==> config.mk <==
export PLATFORM = asap7
export DESIGN_NAME = vram_slot_arbiter_flat
export DESIGN_NICKNAME = d
export VERILOG_FILES = /design/src/rtl/vram_slot_arbiter_if.sv /design/src/rtl/vram_slot_arbiter.sv /design/src/flat_wrapper.sv
export SDC_FILE = /design/constraint.sdc
export NUM_CORES = 1
export LEC_CHECK = 0
export BUFFER_PORTS_ARGS = -buffer_cell BUFx3_ASAP7_75t_R
export CAP_MARGIN = 10
export CELL_PAD_IN_SITES_DETAIL_PLACEMENT = 1
export CELL_PAD_IN_SITES_GLOBAL_PLACEMENT = 1
export CORE_MARGIN = 1.2
export CORE_UTILIZATION = 50
export CORNER = TC
export DETAILED_ROUTE_END_ITERATION = 12
export MAX_ROUTING_LAYER = M5
export PLACE_DENSITY = 0.85
export SYNTH_ARGS = -nofsm -noshare
export SYNTH_HDL_FRONTEND = slang
export SYNTH_SLANG_ARGS = --single-unit
export TNS_END_PERCENT = 20
==> constraint.sdc <==
# times in ps, capacitances in fF
create_clock -name master_clock -period 850 [get_ports master_clock]
set_input_delay 0 -clock master_clock [delete_from_list [all_inputs] [get_ports master_clock]]
set_output_delay 0 -clock master_clock [all_outputs]
set_load 1 [all_outputs]
==> src/rtl/vram_slot_arbiter_if.sv <==
// Bus bundle between the VRAM arbiter, its video/host clients
// and the asynchronous video RAM pins.
interface vram_slot_arbiter_if #(
  parameter int ADDR_W = 17,
  parameter int DATA_W = 8
);
  logic              video_active;
  logic [ADDR_W-1:0] video_addr;
  logic              host_req;
  logic              host_we;
  logic [ADDR_W-1:0] host_addr;
  logic [DATA_W-1:0] host_wdata;
  logic              host_ready;
  logic              host_rvalid;
  logic [DATA_W-1:0] host_rdata;
  logic [ADDR_W-1:0] ram_addr;
  logic [DATA_W-1:0] ram_wdata;
  logic              ram_data_oe;
  logic [DATA_W-1:0] ram_rdata;
  logic              ram_we_n;
  logic              ram_oe_n;
  logic              video_latch_n;
  logic [7:0]        overrun_cnt;

  modport master (
    output video_active,
    output video_addr,
    output host_req,
    output host_we,
    output host_addr,
    output host_wdata,
    output ram_rdata,
    input  host_ready,
    input  host_rvalid,
    input  host_rdata,
    input  ram_addr,
    input  ram_wdata,
    input  ram_data_oe,
    input  ram_we_n,
    input  ram_oe_n,
    input  video_latch_n,
    input  overrun_cnt
  );

  modport slave (
    input  video_active,
    input  video_addr,
    input  host_req,
    input  host_we,
    input  host_addr,
    input  host_wdata,
    input  ram_rdata,
    output host_ready,
    output host_rvalid,
    output host_rdata,
    output ram_addr,
    output ram_wdata,
    output ram_data_oe,
    output ram_we_n,
    output ram_oe_n,
    output video_latch_n,
    output overrun_cnt
  );
endinterface

==> src/rtl/vram_slot_arbiter.sv <==
// VRAM slot arbiter: 8-cycle windows, slot A video-first, slot B
// host-only, with a small host command FIFO and registered strobes.
module vram_slot_arbiter #(
  parameter int ADDR_W     = 17,
  parameter int DATA_W     = 8,
  parameter int FIFO_DEPTH = 2
) (
  input logic                master_clock,
  input logic                master_reset_n,
  vram_slot_arbiter_if.slave bus
);
  localparam int PW = $clog2(FIFO_DEPTH);
  localparam int CW = PW + 1;
  localparam logic [CW-1:0] FULL = CW'(FIFO_DEPTH);

  typedef enum logic [1:0] {
    IDLE  = 2'd0,
    VIDEO = 2'd1,
    HOST  = 2'd2
  } owner_t;

  typedef struct packed {
    logic              we;
    logic [ADDR_W-1:0] addr;
    logic [DATA_W-1:0] wdata;
  } cmd_t;

  cmd_t          fifo_mem [FIFO_DEPTH];
  logic [PW-1:0] wr_ptr;
  logic [PW-1:0] rd_ptr;
  logic [CW-1:0] count;
  logic [CW-1:0] count_n;
  logic          push;
  logic          pop;
  logic          has_cmd;
  cmd_t          in_cmd;
  cmd_t          head;

  logic [2:0]    ph;
  logic [2:0]    ph_n;
  owner_t        own;
  owner_t        own_n;
  cmd_t          cmd;
  cmd_t          cmd_n;

  logic [ADDR_W-1:0] addr_q;
  logic [ADDR_W-1:0] addr_d;
  logic [DATA_W-1:0] wdata_q;
  logic [DATA_W-1:0] wdata_d;
  logic              oe_n_q;
  logic              oe_n_d;
  logic              we_n_q;
  logic              we_n_d;
  logic              doe_q;
  logic              doe_d;
  logic              latch_n_q;
  logic              latch_n_d;
  logic              rvalid_q;
  logic              rvalid_d;
  logic [DATA_W-1:0] rdata_q;
  logic [DATA_W-1:0] rdata_d;
  logic              ready_q;
  logic              ready_d;
  logic [7:0]        ovr_q;
  logic [7:0]        ovr_d;
  logic [1:0]        p_n;

  assign push    = bus.host_req && ready_q;
  assign in_cmd  = '{we: bus.host_we,
                     addr: bus.host_addr,
                     wdata: bus.host_wdata};
  // An empty FIFO forwards the incoming command straight to the slot.
  assign has_cmd = (count != '0) || push;
  assign head    = (count == '0) ? in_cmd : fifo_mem[rd_ptr];
  assign count_n = count + CW'(push) - CW'(pop);

  always_ff @(posedge master_clock) begin
    if (push) fifo_mem[wr_ptr] <= in_cmd;
  end

  always_ff @(posedge master_clock or negedge master_reset_n) begin
    if (!master_reset_n) begin
      wr_ptr <= '0;
      rd_ptr <= '0;
      count  <= '0;
    end else begin
      if (push) wr_ptr <= wr_ptr + PW'(1);
      if (pop)  rd_ptr <= rd_ptr + PW'(1);
      count <= count_n;
    end
  end

  always_ff @(posedge master_clock or negedge master_reset_n) begin
    if (!master_reset_n) begin
      ph        <= '0;
      own       <= IDLE;
      cmd       <= '0;
      addr_q    <= '0;
      wdata_q   <= '0;
      oe_n_q    <= 1'b1;
      we_n_q    <= 1'b1;
      doe_q     <= 1'b0;
      latch_n_q <= 1'b1;
      rvalid_q  <= 1'b0;
      rdata_q   <= '0;
      ready_q   <= 1'b0;
      ovr_q     <= '0;
    end else begin
      ph        <= ph_n;
      own       <= own_n;
      cmd       <= cmd_n;
      addr_q    <= addr_d;
      wdata_q   <= wdata_d;
      oe_n_q    <= oe_n_d;
      we_n_q    <= we_n_d;
      doe_q     <= doe_d;
      latch_n_q <= latch_n_d;
      rvalid_q  <= rvalid_d;
      rdata_q   <= rdata_d;
      ready_q   <= ready_d;
      ovr_q     <= ovr_d;
    end
  end

  always_comb begin
    ph_n  = ph + 3'd1;
    own_n = own;
    cmd_n = cmd;
    pop   = 1'b0;
    unique case (1'b1)
      ph == 3'd7: begin
        if (bus.video_active) begin
          own_n      = VIDEO;
          cmd_n.we   = 1'b0;
          cmd_n.addr = bus.video_addr;
        end else if (has_cmd) begin
          own_n = HOST;
          cmd_n = head;
          pop   = 1'b1;
        end else begin
          own_n = IDLE;
        end
      end
      ph == 3'd3: begin
        if (has_cmd) begin
          own_n = HOST;
          cmd_n = head;
          pop   = 1'b1;
        end else begin
          own_n = IDLE;
        end
      end
      default: ;
    endcase
  end

  // Strobes are computed for the coming cycle and registered.
  always_comb begin
    p_n       = ph_n[1:0];
    addr_d    = addr_q;
    wdata_d   = wdata_q;
    oe_n_d    = 1'b1;
    we_n_d    = 1'b1;
    doe_d     = 1'b0;
    latch_n_d = 1'b1;
    unique case (own_n)
      VIDEO: begin
        addr_d    = cmd_n.addr;
        oe_n_d    = 1'b0;
        latch_n_d = (p_n != 2'd3);
      end
      HOST: begin
        addr_d = cmd_n.addr;
        if (cmd_n.we) begin
          wdata_d = cmd_n.wdata;
          doe_d   = 1'b1;
          we_n_d  = !((p_n == 2'd1) || (p_n == 2'd2));
        end else begin
          oe_n_d = 1'b0;
        end
      end
      default: ;
    endcase
    rvalid_d = (own == HOST) && !cmd.we && (ph[1:0] == 2'd3);
    rdata_d  = rvalid_d ? bus.ram_rdata : rdata_q;
    ready_d  = count_n < FULL;
    ovr_d    = ovr_q;
    if (bus.host_req && !ready_q && (ovr_q != 8'hFF))
      ovr_d = ovr_q + 8'd1;
  end

  assign bus.ram_addr      = addr_q;
  assign bus.ram_wdata     = wdata_q;
  assign bus.ram_oe_n      = oe_n_q;
  assign bus.ram_we_n      = we_n_q;
  assign bus.ram_data_oe   = doe_q;
  assign bus.video_latch_n = latch_n_q;
  assign bus.host_rvalid   = rvalid_q;
  assign bus.host_rdata    = rdata_q;
  assign bus.host_ready    = ready_q;
  assign bus.overrun_cnt   = ovr_q;
endmodule

==> src/flat_wrapper.sv <==
// flat-port wrapper written by rule: the top's interface ports become plain ports
module vram_slot_arbiter_flat 
#(
  parameter int ADDR_W     = 17,
  parameter int DATA_W     = 8,
  parameter int FIFO_DEPTH = 2
)
  (master_clock, master_reset_n, bus_video_active, bus_video_addr, bus_host_req, bus_host_we, bus_host_addr, bus_host_wdata, bus_ram_rdata, bus_host_ready, bus_host_rvalid, bus_host_rdata, bus_ram_addr, bus_ram_wdata, bus_ram_data_oe, bus_ram_we_n, bus_ram_oe_n, bus_video_latch_n, bus_overrun_cnt);
  vram_slot_arbiter_if #(.ADDR_W(ADDR_W), .DATA_W(DATA_W)) bus_i ();
  input logic master_clock;
  input logic master_reset_n;
  input wire logic [$bits(bus_i.video_active)-1:0] bus_video_active;
  input wire logic [$bits(bus_i.video_addr)-1:0] bus_video_addr;
  input wire logic [$bits(bus_i.host_req)-1:0] bus_host_req;
  input wire logic [$bits(bus_i.host_we)-1:0] bus_host_we;
  input wire logic [$bits(bus_i.host_addr)-1:0] bus_host_addr;
  input wire logic [$bits(bus_i.host_wdata)-1:0] bus_host_wdata;
  input wire logic [$bits(bus_i.ram_rdata)-1:0] bus_ram_rdata;
  output wire logic [$bits(bus_i.host_ready)-1:0] bus_host_ready;
  output wire logic [$bits(bus_i.host_rvalid)-1:0] bus_host_rvalid;
  output wire logic [$bits(bus_i.host_rdata)-1:0] bus_host_rdata;
  output wire logic [$bits(bus_i.ram_addr)-1:0] bus_ram_addr;
  output wire logic [$bits(bus_i.ram_wdata)-1:0] bus_ram_wdata;
  output wire logic [$bits(bus_i.ram_data_oe)-1:0] bus_ram_data_oe;
  output wire logic [$bits(bus_i.ram_we_n)-1:0] bus_ram_we_n;
  output wire logic [$bits(bus_i.ram_oe_n)-1:0] bus_ram_oe_n;
  output wire logic [$bits(bus_i.video_latch_n)-1:0] bus_video_latch_n;
  output wire logic [$bits(bus_i.overrun_cnt)-1:0] bus_overrun_cnt;
  assign bus_i.video_active = bus_video_active;
  assign bus_i.video_addr = bus_video_addr;
  assign bus_i.host_req = bus_host_req;
  assign bus_i.host_we = bus_host_we;
  assign bus_i.host_addr = bus_host_addr;
  assign bus_i.host_wdata = bus_host_wdata;
  assign bus_i.ram_rdata = bus_ram_rdata;
  assign bus_host_ready = bus_i.host_ready;
  assign bus_host_rvalid = bus_i.host_rvalid;
  assign bus_host_rdata = bus_i.host_rdata;
  assign bus_ram_addr = bus_i.ram_addr;
  assign bus_ram_wdata = bus_i.ram_wdata;
  assign bus_ram_data_oe = bus_i.ram_data_oe;
  assign bus_ram_we_n = bus_i.ram_we_n;
  assign bus_ram_oe_n = bus_i.ram_oe_n;
  assign bus_video_latch_n = bus_i.video_latch_n;
  assign bus_overrun_cnt = bus_i.overrun_cnt;
  vram_slot_arbiter #(.ADDR_W(ADDR_W), .DATA_W(DATA_W), .FIFO_DEPTH(FIFO_DEPTH)) u_core (.master_clock(master_clock), .master_reset_n(master_reset_n), .bus(bus_i));
endmodule
==> results.yml, run 1 <==
setup_path:
  worstPathRequired_ps: 913
  arrival_ps: 549
  critPathLaunchType: "register"
  path_max_fanout: 21
  timing_worst_setup_path_type: "register to register"
  crit_path_end_kind: "register"
job:
  timing.max_cap.violations: 0
sta:
  rsz_0062_raised_after_global_routing: "no"
  clock.fmax_mhz: 2060
  finalCritPeriodShare: 0.571
  postLayoutSetupSlackWorst_ps: 365
  worst_skew_ps: 6.22
  timing.final.hold_violations: 0
  final_period_minus_worst_setup_slack_ps: 485
  slew_headroom: 0.241
  fin_setup_tns_ps: 0
  setup_viol: 0
  tightest_slew_ps: 243
  final_max_slew_viol_count: 0
route:
  number_of_violations_reported_at_the_end_of_detailed_routing_iteration_0: 219
  drt-wirelength-per-cell_um: 2.53
  detailedRoute.firstPassIterationCount: 6
  drt.antenna.violating_nets: 0
  via_count: 8178
  drt-vias-per-instance: 7.17
  route.detailed.drc: 0
  routed_wl_mm: 2.89
global_route:
  number_of_global_route_vias_before_repair: 7416
  global_route_wire_length_before_repair_mm: 4.07
  maximum_number_of_pins_on_one_net_before_global_route_repair: 83
  grt_util_all_layers: 0.161
  grt.overflow.total: 0
clocking:
  clock_sink_total: 134
  tritoncts: "built"
  cts-hold-fix-buffers: 184
  cts-resized-gates: 0
  cts_buffers: 17
  insertion_delay_ps: 85
  cts_buffer_depth: 2
  postCtsSetupBuffers: 0
  clock-root-buffer: "BUFx4"
  clkTransAtPathRegs_ps: 16
  htree_levels: 4
die:
  initial_utilization: 0.516
  area_enclosed_by_the_die_boundary_um2: 256
  floorplan.core_area_um2: 179
  io_pins: 102
  die_height_um: 16.0
  rows: 49
  floorplan.die.width_um: 16.0
cells_and_area:
  design.final.nets: 1085
  syn2layout_area_growth_pct: 36.8
  layout_commonest_cell: "BUFx2"
  num_antenna_cells: 0
  final_cell_mix: "BUFx2, BUFx3, INVx1"
  layout-drive-gt1-share: 0.448
placement:
  gp_congestion: 0.627
  dp.final_hpwl_mm: 1.46
  dpl_worst_slack_ps: 393
  numPortBuffers: 101
yosys:
  synth_largest_type_area_fraction: 0.336
  async_s_r_ff_share_synth: 0.612
  synth.top_cells.by_area: "DFFASRHQNx1, DFFHQNx1, AO21x1, NOR2x1, INVx1"
  ys_types: 39
  synth_sequential_area_ratio: 0.499
  synth-warning-count: 1
  post-synth-top-area-cell: "DFFASRHQNx1"
  ys_seq_elements: 134
  ys.flop_type: "DFFASRHQNx1"
  number_of_cells_produced_by_synthesis: 637
  netlist_area_um2: 92.6
  synth.avg_cell_area_um2: 0.145
worst_hold_path:
  timing.hold.worst.class: "primary input to register"
power:
  ir_drop_v: 0.00246
  power.density_nw_per_um2: 8440
  static-leakage-power_nw: 93.0
status:
  status: "completed"
critical path, cell delays in order, from the launching register on:
cell	delay (ps)
DFFASRHQNx1	107
NAND2x2	64
AO21x1	55
NAND2x1	82
AOI22x1	91
AO211x2	55
synthesized netlist by cell type, drive strengths merged (8+ instances only):
cell type and number:
NOR2 54, AND3 20, AOI21 9, DFFHQN 52
DFFASRHQN 82, AO22 13, AND4 9, NAND2 44
OA211 19, AO21 83, AO221 24, OA21 22
AND2 23, BUF 38, AO211 8, OAI21 10
XNOR2 8, INV 92
path summary, 6_finish.rpt:
| kind | startpoint | to | slack [ps] | depth (start not counted) |
|---|---|---|---|---|
| worst min register to register | u_core.fifo_mem[0][10]$_DFFE_PP_ | u_core.fifo_mem[0][10]$_DFFE_PP_ | 54 | 1 |
| worst max register to register | u_core.count[0]$_DFF_PN0_ | u_core.bus.ram_wdata[5]$_DFFE_PN0P_ | 365 | 5 |
| worst max-delay path | u_core.count[0]$_DFF_PN0_ | u_core.bus.ram_wdata[5]$_DFFE_PN0P_ | 365 | 5 |
| max in group asynchronous | master_reset_n | u_core.cmd[2]$_DFF_PN0_ | 744 | 8 |
| worst min-delay path | bus_video_addr[0] | u_core.cmd[8]$_DFF_PN0_ | 5 | 7 |
| min in group asynchronous | master_reset_n | u_core.bus.ram_oe_n$_DFF_PN1_ | 7 | 7 |
where the power goes:
group	internal [mW]	switching, mW
Combinational	0.263	0.219
Sequential	0.326	0.0684
Clock	0.111	0.0819
Total	0.699	0.369
routing by layer:
layer  GRT usage  wire length (um)
M5        0.0382               111
M2         0.266               926
M6             -                 0
M3         0.267              1550
M4        0.0265               304
M7             -                 0
through the flow:
stage / hold WS, ps / total power, mW / cell area, um^2 / std cells / utilization
floorplan: -26.7 / 0.715 / 96.2 / 718 / -
global placement: 23.7 / 0.787 / 105 / 883 / 0.585
detailed placement: 23.6 / 0.799 / 105 / 883 / 0.585
CTS: -43.6 / 1.03 / 124 / 1099 / 0.689
global route: 1.40 / 1.10 / 127 / 1141 / 0.706
finish: 4.56 / 1.07 / 127 / 1141 / 0.706
sequential cells by signal, summed over array words and instances (netlist names):
register / flops
u_core.cmd: 26
u_core.ph: 3
u_core.bus.ram_wdata: 8
u_core.bus.overrun_cnt: 8
u_core.bus.ram_addr: 17
u_core.bus.host_ready: 1
u_core.wr_ptr: 1
u_core.bus.ram_data_oe: 1
u_core.rd_ptr: 1
u_core.bus.ram_oe_n: 1
u_core.bus.ram_we_n: 1
u_core.bus.host_rvalid: 1
u_core.count: 2
u_core.bus.host_rdata: 8
u_core.fifo_mem: 52
u_core.bus.video_latch_n: 1
u_core.own: 2
logic make-up after synthesis:
family,count (synthesis),share of synthesized area
AOI/OAI and AO/OA,195,0.239
xor gates and xnor gates,12,0.0209
buffers and inverters,130,0.0798
DFF,134,0.499
other,1,0.000472
and+or+nand+nor,165,0.160
area by class of cell:
class | instances | area (um^2)
inverters | 92 | 4.10
flip-flops and latches | 134 | 46.2
multi-input cells | 372 | 38.9
repair buffers | 331 | 25.8
clock buffers | 24 | 4.45
well taps | 98 | 2.86
clock inverters | 8 | 0.758
fillers | 1404 | 52.6
tie cells | 82 | 3.59
(Power assumes the default switching activity.)
==> inputs of run 2 (changes only) <==
Settings changed: CORE_UTILIZATION 50 to 47, PLACE_DENSITY 0.85 to 0.8.
Clock period 850 ps to 500 ps, I/O delays scaled along.
==> run 2 against run 1 <==
Sequential cell count unchanged. Utilization down 4.8 points. Die area up 5.4%. Hold slack better by 0.25 ps.
==> results.yml, run 2 (synthesis gave the netlist of run 1 again) <==
status:
  status: "completed"
global_route:
  global_route_wire_length_before_repair_mm: 3.81
  grt.overflow.total: 0
  maximum_number_of_pins_on_one_net_before_global_route_repair: 56
  number_of_global_route_vias_before_repair: 7266
  grt_util_all_layers: 0.144
worst_hold_path:
  timing.hold.worst_endpoint: "u_core.bus.overrun_cnt[4]$_DFFE_PN0P_"
  timing.hold.worst.class: "primary input to register"
  min-delay-start: "bus_host_req"
  cells_on_worst_hold_path: 5
cells_and_area:
  fillerInstances: 1512
  final_cell_mix: "BUFx2, BUFx3, INVx1"
  syn2layout_area_growth_pct: 37.0
  largest-register: "u_core.fifo_mem"
  multi_input_gate_area_in_the_final_layout_um2: 38.9
  layout_commonest_cell: "BUFx2"
  design.final.nets: 1084
  sequential_area_um2: 46.2
  num_antenna_cells: 0
  layout-drive-gt1-share: 0.446
  number_of_flip_flops_in_the_largest_register: 52
  utilization: 0.659
sta:
  tightest_slew_ps: 267
  clock.fmax_mhz: 2590
  setup_viol: 0
  worst_skew_ps: 5.28
  finalCritPeriodShare: 0.774
  slew_headroom: 0.166
  final_max_slew_viol_count: 0
  final_period_minus_worst_setup_slack_ps: 387
  rsz_0062_raised_after_global_routing: "no"
  fin_setup_tns_ps: 0
  hold-worst-slack_ps: 4.81
  timing.final.hold_violations: 0
setup_path:
  arrival_ps: 449
  critical_path.reg2reg.startpoint: "u_core.ph[1]$_DFF_PN0_"
  worstPathRequired_ps: 563
  path_max_fanout: 28
  timing_worst_setup_path_type: "register to register"
  timing.reg2reg.setup_slack_ps: 113
  worstReg2RegEnd: "u_core.bus.ram_wdata[7]$_DFFE_PN0P_"
  timing.reg2reg.worst_path_depth: 5
  crit_path_end_kind: "register"
  critPathLaunchType: "register"
clocking:
  htree_levels: 4
  cts-resized-gates: 0
  clkTransAtPathRegs_ps: 14
  tritoncts: "built"
  clock-root-buffer: "BUFx4"
  insertion_delay_ps: 83
  cts_buffers: 17
  cts_buffer_depth: 2
  clock_sink_total: 134
route:
  via_count: 7589
  drt.antenna.violating_nets: 0
  drt-wirelength-per-cell_um: 2.23
  number_of_violations_reported_at_the_end_of_detailed_routing_iteration_0: 237
  route.detailed.drc: 0
  drt-vias-per-instance: 6.65
  detailedRoute.firstPassIterationCount: 4
  routed_wl_mm: 2.55
job:
  timing.max_cap.violations: 0
die:
  floorplan.die.width_um: 16.4
  rows: 51
  die_height_um: 16.4
  area_enclosed_by_the_die_boundary_um2: 270
  initial_utilization: 0.481
  floorplan.core_area_um2: 193
  io_pins: 102
power:
  power.density_nw_per_um2: 14200
  static-leakage-power_nw: 93.4
  ir_drop_v: 0.00380
placement:
  numPortBuffers: 101
  dp.final_hpwl_mm: 1.46
  gp_congestion: 0.625
==> run 2: cell types whose count changed in the layout (fill, tap and decap cells not counted), moves of 2 or more <==
cell	previous run	this run
INVx5	3	0
BUFx3	105	108
BUFx24	0	2
INVx4	3	0
BUFx8	4	0
BUFx4f	0	4
==> run 2: report_power, final <==
group	switching, mW	total, mW	leakage (nW)	internal [mW]
Clock	0.123	0.338	7.78	0.214
Combinational	0.352	0.797	59.0	0.445
Sequential	0.116	0.670	26.6	0.554
==> run 2: routing by layer <==
metal | vias to the layer above | routed length, um | track usage
M4 | 78 | 214 | 0.0210
M7 | - | 0 | -
M6 | 0 | 0 | -
M2 | 4227 | 936 | 0.255
M1 | 2837 | - | -
M5 | 0 | 79 | 0.0306
M3 | 447 | 1320 | 0.232
==> run 2: how the worst max path moves through the flow <==
stage | to | from | cells past startpoint | slack, ps
3_3_place_gp | u_core.bus.ram_wdata[7]$_DFFE_PN0P_ | u_core.ph[0]$_DFF_PN0_ | 5 | 127
3_5_place_dp | u_core.bus.ram_wdata[7]$_DFFE_PN0P_ | u_core.ph[1]$_DFF_PN0_ | 5 | 117
2_1_floorplan | u_core.bus.ram_addr[2]$_DFFE_PN0P_ | u_core.ph[1]$_DFF_PN0_ | 7 | 218
4_1_cts | u_core.bus.ram_wdata[7]$_DFFE_PN0P_ | u_core.ph[1]$_DFF_PN0_ | 5 | 116
5_1_grt | u_core.bus.ram_wdata[7]$_DFFE_PN0P_ | u_core.ph[1]$_DFF_PN0_ | 5 | 97
6_report | u_core.bus.ram_wdata[7]$_DFFE_PN0P_ | u_core.ph[1]$_DFF_PN0_ | 5 | 113
==> run 2: what timing repair did <==
item | CTS | global route
setup endpoints to repair | 0 | 0
setup buffers | 0 | 0
hold endpoints to repair | 165 | 31
hold buffers | 186 | 36
==> run 2: final cells by class <==
| cell class | instances | share of cell area |
|---|---|---|
| timing repair buffer | 330 | 0.202 |
| clock buffer | 29 | 0.0418 |
| sequential | 134 | 0.365 |
| multi-input combinational | 372 | 0.307 |
| inverter | 92 | 0.0323 |
| tap | 102 | 0.0234 |
| tie | 82 | 0.0283 |
| clock inverter | 1 | 0.000575 |
==> run 2: critical path: stages (launching register included) <==
cell and delay [ps]:
DFFASRHQNx1 83, NOR2x2 27, OA21x2 72, OAI21x1 57, AOI22x1 73, AO211x2 52
==> run 2: stage by stage <==
step | instances | instance area, um^2 | setup slack [ps] | power (mW)
2_1_floorplan | 718 | 96.2 | 218 | 1.21
3_3_place_gp | 890 | 105 | 127 | 1.34
3_5_place_dp | 890 | 105 | 117 | 1.36
4_1_cts | 1106 | 124 | 116 | 1.77
5_1_grt | 1142 | 127 | 96.6 | 1.86
6_report | 1142 | 127 | 113 | 1.80
